### src/rtl/uart_pkg.sv
// Shared UART definitions: parity modes, frame FSM states and counter sizing.
// Used by the transmitter now and by the planned receiver.
package uart_pkg;

    localparam int PARITY_NONE = 0;
    localparam int PARITY_ODD  = 1;
    localparam int PARITY_EVEN = 2;

    typedef enum logic [2:0] {
        IDLE,
        START,
        DATA,
        PAR,
        STOP
    } uart_state_e;

    // Width of a counter that runs 0..n-1; never narrower than one bit.
    function automatic int cnt_width(input int n);
        return (n <= 2) ? 1 : $clog2(n);
    endfunction

endpackage

### src/rtl/uart_baud_tick.sv
// Bit-period divider: counts 0..CLKS_PER_BIT-1 and flags the terminal count.
// With CLKS_PER_BIT=1 the counter stays at zero and bit_done_o is permanently high.
module uart_baud_tick
    import uart_pkg::*;
#(
    parameter int CLKS_PER_BIT = 16
) (
    input  logic clk,
    input  logic reset,
    input  logic clear_i,
    output logic bit_done_o
);

    localparam int CW = cnt_width(CLKS_PER_BIT);
    localparam logic [CW-1:0] LAST = CW'(CLKS_PER_BIT - 1);

    logic [CW-1:0] count_q;
    logic [CW-1:0] count_d;

    assign bit_done_o = (count_q == LAST);

    always_comb begin
        count_d = count_q + CW'(1);
        if (clear_i || bit_done_o) begin
            count_d = '0;
        end
    end

    always_ff @(posedge clk or negedge reset) begin
        if (!reset) begin
            count_q <= '0;
        end else begin
            count_q <= count_d;
        end
    end

endmodule

### src/rtl/uart_tx_frame.sv
// UART transmitter: one word per valid/ready handshake, framed as
// start / data (LSB first) / optional parity / stop bits, with back-to-back streaming.
module uart_tx_frame
    import uart_pkg::*;
#(
    parameter int CLKS_PER_BIT = 16,
    parameter int DATA_BITS    = 8,
    parameter int PARITY       = 0,
    parameter int STOP_BITS    = 1
) (
    input  logic                 clk,
    input  logic                 reset,
    input  logic [DATA_BITS-1:0] data_in_i,
    input  logic                 valid_i,
    output logic                 ready_o,
    output logic                 tx_o,
    output logic                 busy_o
);

    localparam int BW = cnt_width(DATA_BITS);
    localparam int SW = cnt_width(STOP_BITS);
    localparam logic [BW-1:0] LAST_BIT  = BW'(DATA_BITS - 1);
    localparam logic [SW-1:0] LAST_STOP = SW'(STOP_BITS - 1);
    localparam logic          PAR_INIT  = (PARITY == PARITY_ODD);

    uart_state_e          state_q,    state_d;
    logic [DATA_BITS-1:0] shift_q,    shift_d;
    logic [BW-1:0]        bit_idx_q,  bit_idx_d;
    logic [SW-1:0]        stop_idx_q, stop_idx_d;
    logic                 parity_q,   parity_d;
    logic                 tx_q,       tx_d;
    logic                 bit_done;
    logic                 last_stop_cycle;
    logic                 accept;

    // Held clear while idle so the start bit always gets a full period.
    uart_baud_tick #(
        .CLKS_PER_BIT(CLKS_PER_BIT)
    ) u_baud (
        .clk       (clk),
        .reset     (reset),
        .clear_i   (state_q == IDLE),
        .bit_done_o(bit_done)
    );

    assign last_stop_cycle = (state_q == STOP) && bit_done && (stop_idx_q == LAST_STOP);
    assign ready_o         = (state_q == IDLE) || last_stop_cycle;
    assign accept          = valid_i && ready_o;
    assign busy_o          = (state_q != IDLE);
    assign tx_o            = tx_q;

    always_comb begin
        state_d    = state_q;
        shift_d    = shift_q;
        bit_idx_d  = bit_idx_q;
        stop_idx_d = stop_idx_q;
        parity_d   = parity_q;
        tx_d       = tx_q;
        case (state_q)
            IDLE: begin
                tx_d = 1'b1;
                if (accept) begin
                    state_d  = START;
                    tx_d     = 1'b0;
                    shift_d  = data_in_i;
                    parity_d = PAR_INIT;
                end
            end
            START: begin
                if (bit_done) begin
                    state_d   = DATA;
                    bit_idx_d = '0;
                    tx_d      = shift_q[0];
                end
            end
            DATA: begin
                if (bit_done) begin
                    // Parity accumulates each data bit as it leaves the line.
                    parity_d = parity_q ^ shift_q[0];
                    shift_d  = shift_q >> 1;
                    if (bit_idx_q == LAST_BIT) begin
                        if (PARITY != PARITY_NONE) begin
                            state_d = PAR;
                            tx_d    = parity_q ^ shift_q[0];
                        end else begin
                            state_d    = STOP;
                            stop_idx_d = '0;
                            tx_d       = 1'b1;
                        end
                    end else begin
                        bit_idx_d = bit_idx_q + BW'(1);
                        tx_d      = shift_q[1];
                    end
                end
            end
            PAR: begin
                if (bit_done) begin
                    state_d    = STOP;
                    stop_idx_d = '0;
                    tx_d       = 1'b1;
                end
            end
            STOP: begin
                if (bit_done) begin
                    if (stop_idx_q == LAST_STOP) begin
                        if (accept) begin
                            state_d  = START;
                            tx_d     = 1'b0;
                            shift_d  = data_in_i;
                            parity_d = PAR_INIT;
                        end else begin
                            state_d = IDLE;
                            tx_d    = 1'b1;
                        end
                    end else begin
                        stop_idx_d = stop_idx_q + SW'(1);
                    end
                end
            end
            default: begin
                state_d = IDLE;
                tx_d    = 1'b1;
            end
        endcase
    end

    always_ff @(posedge clk or negedge reset) begin
        if (!reset) begin
            state_q    <= IDLE;
            shift_q    <= '0;
            bit_idx_q  <= '0;
            stop_idx_q <= '0;
            parity_q   <= 1'b0;
            tx_q       <= 1'b1;
        end else begin
            state_q    <= state_d;
            shift_q    <= shift_d;
            bit_idx_q  <= bit_idx_d;
            stop_idx_q <= stop_idx_d;
            parity_q   <= parity_d;
            tx_q       <= tx_d;
        end
    end

endmodule

### config.mk
export PLATFORM = asap7
export DESIGN_NAME = uart_tx_frame
export DESIGN_NICKNAME = d
export VERILOG_FILES = /design/src/rtl/uart_pkg.sv /design/src/rtl/uart_baud_tick.sv /design/src/rtl/uart_tx_frame.sv
export SDC_FILE = /design/constraint.sdc
export NUM_CORES = 1
export LEC_CHECK = 0
export BUFFER_PORTS_ARGS = -buffer_cell BUFx2_ASAP7_75t_R
export CORE_ASPECT_RATIO = 1.75
export CORE_MARGIN = 1.2
export CORE_UTILIZATION = 45
export CORNER = BC
export CTS_CLUSTER_DIAMETER = 30
export DETAILED_ROUTE_END_ITERATION = 8
export PLACE_DENSITY = 0.65
export REMOVE_ABC_BUFFERS = 1
export SYNTH_ARGS = -nofsm -noshare
export SYNTH_HDL_FRONTEND = slang
export SYNTH_SLANG_ARGS = --single-unit
### constraint.sdc
# times in ps, capacitances in fF
create_clock -name clk -period 494 [get_ports clk]
set_input_delay 98.8 -clock clk [delete_from_list [all_inputs] [get_ports clk]]
set_output_delay 98.8 -clock clk [all_outputs]
set_load 0.5 [all_outputs]
==> results of run 1 <==
## cells by family after synthesis
| family | Yosys count |
|---|---|
| other cells | 1 |
| xor+xnor | 1 |
| flops | 19 |
| buf+inv | 25 |
| simple gates | 31 |
| compound gates | 45 |
## registers in the layout, indices dropped and copies added, names as in the netlist
| signal | cells |
|---|---|
| shift_q | 8 |
| tx_o | 1 |
| u_baud.count_q | 4 |
| bit_idx_q | 3 |
| state_q | 3 |
## layer usage
metal	part of all wire, %	up-vias	GRT usage (%)
M7	0	-	0
M6	0	0	0
M5	4.3	0	2.35
M4	7.3	14	1.18
M3	57	77	12.0
M2	31	685	10.2
M1	-	481	-
## final timing paths
| path | start | endpoint | slack [ps] | cells past startpoint |
|---|---|---|---|---|
| max | state_q[2]$_DFFE_PN0P_ | ready_o | 177 | 4 |
| min | tx_o$_DFFE_PN1P_ | tx_o$_DFFE_PN1P_ | 39 | 1 |
| max reg2reg | state_q[1]$_DFFE_PN0P_ | shift_q[1]$_DFFE_PN0P_ | 248 | 4 |
| min reg2reg | tx_o$_DFFE_PN1P_ | tx_o$_DFFE_PN1P_ | 39 | 1 |
| max in group asynchronous | reset | tx_o$_DFFE_PN1P_ | 393 | 1 |
| min in group asynchronous | reset | state_q[1]$_DFFE_PN0P_ | 69 | 1 |
## through the flow
step,power (W),setup slack (ps),cells,cell area (um2)
final,0.000314,177,208,21.6
after global routing,0.000326,171,208,21.6
after CTS,0.000315,178,208,21.6
after global placement,0.000273,218,204,21.2
after detailed placement,0.000276,219,204,21.2
after floorplan,0.000253,243,129,18.4
## area by class of cell
type | count | area [um2]
Fill cell | 218 | 18.6
Timing Repair Buffer | 13 | 0.948
Tap cell | 62 | 1.81
Multi-Input combinational cell | 77 | 9.71
Sequential cell | 19 | 7.20
Clock buffer | 4 | 0.452
Inverter | 14 | 0.656
Tie cell | 19 | 0.831
## placed cells by master, fill, tap and decap left out, types with 3 or more instances in the layout
| cell type | count |
|---|---|
| DFFASRHQNx1 | 19 |
| TIEHIx1 | 19 |
| BUFx2 | 16 |
| OA21x2 | 12 |
| INVx1 | 11 |
| OR4x1 | 9 |
| AO31x2 | 7 |
| AND2x2 | 6 |
| AO221x1 | 6 |
| AND3x1 | 5 |
| INVx2 | 3 |
| NAND2x1 | 3 |
| AOI22x1 | 3 |
| AO21x1 | 3 |
## worst max-delay path, stage by stage (launching register included)
cell         delay [ps]
DFFASRHQNx1          93
INVx2                39
NAND2x1              21
AND2x2               18
BUFx2                12
## power groups by stage
stage	sequential, W	combinational (W)	clock [W]
finish	0.000128	0.000146	0.0000403
floorplan	0.000126	0.000127	0
detailed placement	0.000130	0.000145	0
CTS	0.000128	0.000146	0.0000411
global placement	0.000129	0.000144	0
global route	0.000131	0.000153	0.0000426
## cell usage after synthesis (2+ instances only)
| cell type | number | area share (%) |
|---|---|---|
| BUFx2 | 2 | 0.77 |
| AND3x1 | 5 | 2.3 |
| OR4x1 | 9 | 4.9 |
| AND2x2 | 6 | 2.8 |
| BUFx6f | 2 | 1.5 |
| BUFx3 | 4 | 1.9 |
| OA21x2 | 12 | 6.5 |
| AO21x1 | 3 | 1.4 |
| AO31x2 | 7 | 8.6 |
| NOR2x1 | 2 | 0.93 |
| INVx2 | 3 | 0.93 |
| AOI22x1 | 3 | 2.3 |
| OA211x2 | 2 | 1.2 |
| BUFx4f | 2 | 1.2 |
| OR3x1 | 2 | 0.93 |
| AO221x1 | 6 | 4.6 |
| AO221x2 | 2 | 1.7 |
| INVx1 | 11 | 2.5 |
| NAND2x1 | 3 | 1.4 |
| DFFASRHQNx1 | 19 | 38 |
| AOI21x1 | 2 | 1.2 |
==> summary.md, run 1 <==
| Metric | Value |
|---|---|
| DRC viols | `0` |
| Slew headroom | `56.6%` |
| Yosys warning count | `1` |
| Fmax achieved | `3160 MHz` |
| Arrival @ worst endpoint | `218 ps` |
| Layout cell share with drive strength beyond 1 | `38.4%` |
| Clk pwr share | `12.8%` |
| Compound-Gate Fraction of Synth Area | `33.7%` |
| Placer Congestion | `0.478` |
| # setup viols final | `0` |
| Reg clk slew, reported paths | `25 ps` |
| Pre-antenna DRT Iters | `4` |
| Routed len/inst | `1.58 um` |
| Insertion delay to the later sink of the worst-skew pair | `34 ps` |
| Final min period | `317 ps` |
| Simple-gate area share of the yosys netlist | `16.8%` |
| Seq cells post-synth | `19` |
| Core ar. | `40.2 um2` |
| Sw Share | `39.0%` |
| Fraction of synthesized cell area in xor and xnor cells | `0.849%` |
| Final Util | `53.7%` |
| Vias in the first global route | `1177` |
| Ant diodes | `0` |
| CTS max path bufs | `2` |
| Post-synthesis cell area | `18.9 um2` |
| Post-route ant nets | `0` |
| Psw | `0.000122 W` |
| # rows | `31` |
| Via Count | `1257` |
| Port bufs | `13` |
| Grt total ovfl | `0` |
| Worst setup EP type | `output pin` |
| Largest family of logic cells by synthesized area | `compound AO/OA/AOI/OAI gates` |
| Area grow syn2layout | `14.4%` |
| Hold slack | `39.3 ps` |
| Sequential power share | `40.8%` |
| H-tree depth | `1` |
| M3 WL | `187 um` |
| 1st-iter DRT viols | `49` |
| Synth cell types | `36` |
| Post-CTS Setup Bufs | `0` |
| Asr flop ratio synth | `100%` |
| RSZ-0062 raised after global routing | `false` |
| Syn Area/Cell | `0.155 um2` |
| # hold bufs at CTS | `0` |
| Crit share post-route | `64.1%` |
| IO Pins | `14` |
| Die Y | `11.0 um` |
| Aggregate routed wire length | `328 um` |
| WS Path Type | `flip-flop to output pin` |
| WP data required | `395 ps` |
| Comb power frac | `46.4%` |
| Initial core utilization | `47.0%` |
| First-pass GRT wire length | `548 um` |
| P_int | `0.000192 W` |
| Num CTS Buffers | `3` |
| VDD IR-drop max | `0.00446 V` |
| DR vias/cell | `6.04` |
| Clk sinks | `19` |
| Lkg Pwr | `9.52 nW` |
| Root Buffer | `BUFx2` |
| CTS tree | `done` |
| # resized after CTS | `0` |
| Worst-Margin Slew | `139 ps` |
| Crit Path Max Fanout | `16` |
| Worst Skew | `2.77 ps` |
| Largest net degree at the start of global routing | `20` |
| Final setup TNS | `0 ps` |
| Max Cap Violations | `0` |
| Final net count | `158` |
| Wire length on M4 | `24 um` |
| Wl on M2 | `102 um` |
| Post-Syn Instances | `122` |
| Post-DP HPWL | `255 um` |
| Type of origin of the critical path | `flip-flop` |
| HP Class | `flip-flop to flip-flop` |
| Outcome | `finished clean` |
| Primary FF master, synth | `DFFASRHQNx1` |
| Die Wd | `7.30 um` |
| Total GRT Usage | `5.38%` |
| Slew Limit Fails | `0` |
| Final hold viol count | `0` |
| Die ar. | `80.1 um2` |
| Adder-cell area share of the yosys netlist | `0%` |
| Cell Pwr Density | `14500 nW/um2` |
| Sequential fraction of the synthesis area | `38.1%` |
Note: power is estimated with default switching activity, not from simulation.
==> run 2, diff against run 1 <==
--- a/config.mk
+++ b/config.mk
@@ -12,7 +12,7 @@
 export CORNER = BC
 export CTS_CLUSTER_DIAMETER = 30
 export DETAILED_ROUTE_END_ITERATION = 8
-export PLACE_DENSITY = 0.65
+export PLACE_DENSITY = 0.68
 export REMOVE_ABC_BUFFERS = 1
 export SYNTH_ARGS = -nofsm -noshare
 export SYNTH_HDL_FRONTEND = slang
==> constraint.sdc (replaced) <==
# times in ps, capacitances in fF
create_clock -name clk -period 263 [get_ports clk]
set_input_delay 52.6 -clock clk [delete_from_list [all_inputs] [get_ports clk]]
set_output_delay 52.6 -clock clk [all_outputs]
set_load 0.5 [all_outputs]
==> summary.md, run 2 (same netlist as run 1, synthesis figures left out) <==
| Metric | Value |
|---|---|
| Outcome | `finished clean` |
| # resized after CTS | `0` |
| Final net count | `163` |
| Crit share post-route | `92.3%` |
| Final hold viol count | `0` |
| Insertion delay to the later sink of the worst-skew pair | `34 ps` |
| Reg2reg end | `shift_q[7]$_DFFE_PN0P_` |
| WP data required | `210 ps` |
| Vias in the first global route | `1208` |
| Reg2reg path depth | `4` |
| WS Path Type | `flip-flop to output pin` |
| Port bufs | `13` |
| Grt total ovfl | `0` |
| Placer Congestion | `0.499` |
| Via Count | `1298` |
| Final min period | `243 ps` |
| Worst setup EP type | `output pin` |
| Root Buffer | `BUFx2` |
| Layout cell share with drive strength beyond 1 | `40.4%` |
| Worst-Margin Slew | `83.9 ps` |
| Worst Skew | `2.94 ps` |
| Die Y | `11.0 um` |
| Die ar. | `80.1 um2` |
| Crit Path Max Fanout | `14` |
| Die Wd | `7.30 um` |
| Final worst setup slack | `20.4 ps` |
| Aggregate routed wire length | `325 um` |
| Arrival @ worst endpoint | `190 ps` |
| Slew Limit Fails | `0` |
| First-pass GRT wire length | `547 um` |
| # hold bufs at CTS | `0` |
| Pwr Total | `0.000580 W` |
| Max Cap Violations | `0` |
| Pre-antenna DRT Iters | `2` |
| Biggest regs | `shift_q: 8 flops, u_baud.count_q: 4 flops` |
| Num CTS Buffers | `3` |
| Filler cell count in the final layout | `236` |
| Routed len/inst | `1.53 um` |
| Area grow syn2layout | `15.8%` |
| R2R Path Start | `state_q[0]$_DFFE_PN0P_` |
| Fmax achieved | `4120 MHz` |
| # rows | `31` |
| HP Class | `primary input to asynchronous set/reset pin` |
| Lkg Pwr | `9.86 nW` |
| DR vias/cell | `6.09` |
| Largest Register | `shift_q` |
| Reg2Reg Setup Slack | `54 ps` |
| Core ar. | `40.2 um2` |
| Clk sinks | `19` |
| Largest net degree at the start of global routing | `20` |
| VDD IR-drop max | `0.00819 V` |
| Post-route ant nets | `0` |
| Post-DP HPWL | `263 um` |
| # setup viols final | `0` |
| Type of origin of the critical path | `flip-flop` |
| Largest register FFs | `8` |
| H-tree depth | `1` |
| Reg clk slew, reported paths | `24 ps` |
| 1st-iter DRT viols | `47` |
| DRC viols | `0` |
| Area of the multi-input gates | `9.71 um2` |
| CTS tree | `done` |
| Slew headroom | `73.8%` |
| Pre-CTS setup slack | `60.2 ps` |
| IO Pins | `14` |
| Register Area | `7.20 um2` |
| Most frequent cells in the layout | `DFFASRHQNx1, TIEHIx1, BUFx2` |
| CTS max path bufs | `2` |
| RSZ-0062 raised after global routing | `false` |
| Post-CTS Setup Bufs | `0` |
| Total GRT Usage | `5.26%` |
| Cell Pwr Density | `26500 nW/um2` |
| Initial core utilization | `47.0%` |
| Final setup TNS | `0 ps` |
| Ant diodes | `0` |
-- run 2: power breakdown --
| group | switching, W | total (W) | internal [W] |
|---|---|---|---|
| Combinational | 0.000144 | 0.000299 | 0.000156 |
| Clock | 0.0000342 | 0.0000546 | 0.0000204 |
| Sequential | 0.0000537 | 0.000226 | 0.000172 |
-- run 2: worst max-delay path by stage --
stage                     slack (ps)                      to                   start
after CTS                         23                 ready_o  state_q[2]$_DFFE_PN0P_
after detailed placement          60  shift_q[4]$_DFFE_PN0P_  state_q[0]$_DFFE_PN0P_
after global placement            63                 ready_o  state_q[2]$_DFFE_PN0P_
after floorplan                   46  shift_q[0]$_DFFE_PN0P_  state_q[0]$_DFFE_PN0P_
after global routing              15                 ready_o  state_q[2]$_DFFE_PN0P_
final                             20                 ready_o  state_q[2]$_DFFE_PN0P_
-- run 2: layout make-up --
| cell class | instances | share of cell area (%) |
|---|---|---|
| Clock buffer | 4 | 1.33 |
| Inverter | 14 | 3.00 |
| Multi-Input combinational cell | 77 | 44.4 |
| Sequential cell | 19 | 32.9 |
| Tap cell | 62 | 8.26 |
| Tie cell | 19 | 3.80 |
| Timing Repair Buffer | 18 | 6.33 |
-- run 2: metal layers --
metal	vias to the layer above	wire, um	global-route usage [%]
M1	491	-	-
M3	61	183	11.9
M7	-	0	0
M5	0	9	1.58
M4	12	23	1.23
M6	0	0	0
M2	734	109	10.4
-- run 2: metrics by stage --
step	std cells	cell area (um2)	hold WS, ps	utilization, %
floorplan	129	18.4	26.8	-
global placement	209	21.6	38.4	53.7
detailed placement	209	21.6	39.0	53.7
CTS	213	21.9	23.7	54.4
global route	213	21.9	20.4	54.4
finish	213	21.9	21.6	54.4
-- run 2: critical path, cell delays in order (launching register included) --
cell,delay [ps]
DFFASRHQNx1,71
INVx2,31
NAND2x1,21
AND2x2,18
BUFx2,12
==> run 3, diff against run 2 <==
==> constraint.sdc (replaced) <==
# times in ps, capacitances in fF
create_clock -name clk -period 263 [get_ports clk]
set_input_delay 52.6 -clock clk [delete_from_list [all_inputs] [get_ports clk]]
set_output_delay 52.6 -clock clk [all_outputs]
set_load 2 [all_outputs]
==> summary.md, run 3 (same netlist as run 1, synthesis figures left out) <==
| Metric | Value |
|---|---|
| Largest net degree at the start of global routing | `20` |
| Reg2Reg Setup Slack | `59 ps` |
| Final setup TNS | `0 ps` |
| RSZ-0062 raised after global routing | `false` |
| Comb power frac | `51.9%` |
| Placer Congestion | `0.476` |
| VDD IR-drop max | `0.00776 V` |
| Final hold viol count | `0` |
| Worst-Margin Slew | `81.0 ps` |
| Reg2reg end | `shift_q[1]$_DFFE_PN0P_` |
| Root Buffer | `BUFx2` |
| Crit share post-route | `91.9%` |
| Outcome | `finished clean` |
| P_int | `0.000348 W` |
| HP Class | `primary input to asynchronous set/reset pin` |
| Cell Pwr Density | `26600 nW/um2` |
| Slew headroom | `74.7%` |
| Crit Path Max Fanout | `14` |
| Reg2reg path depth | `4` |
| Die ar. | `80.1 um2` |
| H-tree depth | `1` |
| Largest Register | `shift_q` |
| Clk pwr share | `9.1%` |
| Reg clk slew, reported paths | `24 ps` |
| Total GRT Usage | `5.33%` |
| Most frequent cells in the layout | `DFFASRHQNx1, TIEHIx1, BUFx2` |
| 1st-iter DRT viols | `58` |
| DRC viols | `0` |
| Fmax achieved | `4140 MHz` |
| Pre-antenna DRT Iters | `3` |
| CTS tree | `done` |
| Die Wd | `7.30 um` |
| Inst Count DP | `209` |
| Max Cap Violations | `0` |
| Wl on M2 | `118 um` |
| CTS max path bufs | `2` |
| Vias in the first global route | `1219` |
| Core ar. | `40.2 um2` |
| Port bufs | `13` |
| Lkg Pwr | `9.86 nW` |
| Post-route ant nets | `0` |
| Layout cell share with drive strength beyond 1 | `40.4%` |
| Post-DP HPWL | `261 um` |
| IO Pins | `14` |
| # setup viols final | `0` |
| Pre-CTS setup slack | `62.3 ps` |
| DR vias/cell | `5.93` |
| First-pass GRT wire length | `558 um` |
| Worst setup EP type | `output pin` |
| Via Count | `1263` |
| Insertion delay to the later sink of the worst-skew pair | `34 ps` |
| Psw | `0.000233 W` |
| WS Path Type | `flip-flop to output pin` |
| Initial core utilization | `47.0%` |
| Largest register FFs | `8` |
| Final net count | `163` |
| Hold slack | `23.9 ps` |
| Post-CTS Setup Bufs | `0` |
| Sw Share | `40.1%` |
| Layout Cells excl Fill | `213` |
| Final Util | `54.4%` |
| M3 WL | `182 um` |
| Final worst setup slack | `21.3 ps` |
| Arrival @ worst endpoint | `189 ps` |
| Sequential power share | `39.0%` |
| # rows | `31` |
| Clk sinks | `19` |
| # hold bufs at CTS | `0` |
| Routed len/inst | `1.54 um` |
| Slew Limit Fails | `0` |
| Aggregate routed wire length | `327 um` |
| Worst Skew | `3.11 ps` |
| WP data required | `210 ps` |
| Die Y | `11.0 um` |
| Biggest regs | `shift_q: 8 flops, u_baud.count_q: 4 flops` |
| R2R Path Start | `state_q[0]$_DFFE_PN0P_` |
| Grt total ovfl | `0` |
| Num CTS Buffers | `3` |
| Ant diodes | `0` |
| Wire length on M4 | `19 um` |
| Final min period | `242 ps` |
| Area grow syn2layout | `15.8%` |
| Type of origin of the critical path | `flip-flop` |
| # resized after CTS | `0` |
[run 3: cell counts in the layout (fill, tap and decap cells not counted)]
Identical to the previous run, type by type.
[run 3: stage by stage]
step           power [W]  cell area, um2
6_report        0.000582            21.9
5_1_grt         0.000605            21.9
4_1_cts         0.000585            21.9
3_5_place_dp    0.000533            21.6
3_3_place_gp    0.000528            21.6
2_1_floorplan   0.000479            18.4
[run 3: worst max path at each step]
stage                                   endpoint  cells past startpoint  slack [ps]                    from
after floorplan           shift_q[0]$_DFFE_PN0P_                      4          46  state_q[0]$_DFFE_PN0P_
after global placement    shift_q[0]$_DFFE_PN0P_                      4          64  state_q[0]$_DFFE_PN0P_
after detailed placement  shift_q[7]$_DFFE_PN0P_                      4          62  state_q[0]$_DFFE_PN0P_
after CTS                                ready_o                      4          22  state_q[2]$_DFFE_PN0P_
after global routing                     ready_o                      4          15  state_q[2]$_DFFE_PN0P_
final                                    ready_o                      4          21  state_q[2]$_DFFE_PN0P_
[run 3: power groups by stage]
stage	combinational, W	clock [W]	sequential [W]
after floorplan	0.000243	0	0.000237
after global placement	0.000299	0	0.000229
after detailed placement	0.000302	0	0.000231
after CTS	0.000303	0.0000546	0.000227
after global routing	0.000317	0.0000578	0.000230
final	0.000302	0.0000530	0.000227
[run 3: critical path, stage by stage, from the launching register on]
cell and delay, ps:
DFFASRHQNx1 70, INVx2 30, NAND2x1 21, AND2x2 18, BUFx2 15
[run 3: cell type report]
class | count | area, um2
fill | 241 | 18.3
multi-input combinational | 77 | 9.71
sequential | 19 | 7.20
tap | 62 | 1.81
timing repair buffer | 18 | 1.39
tie | 19 | 0.831
inverter | 14 | 0.656
clock buffer | 4 | 0.292
[run 3: routing by layer]
metal,part of all wire [%],global-route usage [%],up-vias
M3,56,11.7,62
M7,0,0,-
M2,36,11.2,698
M6,0,0,0
M4,5.8,1.23,12
M1,-,-,491
M5,1.8,1.38,0
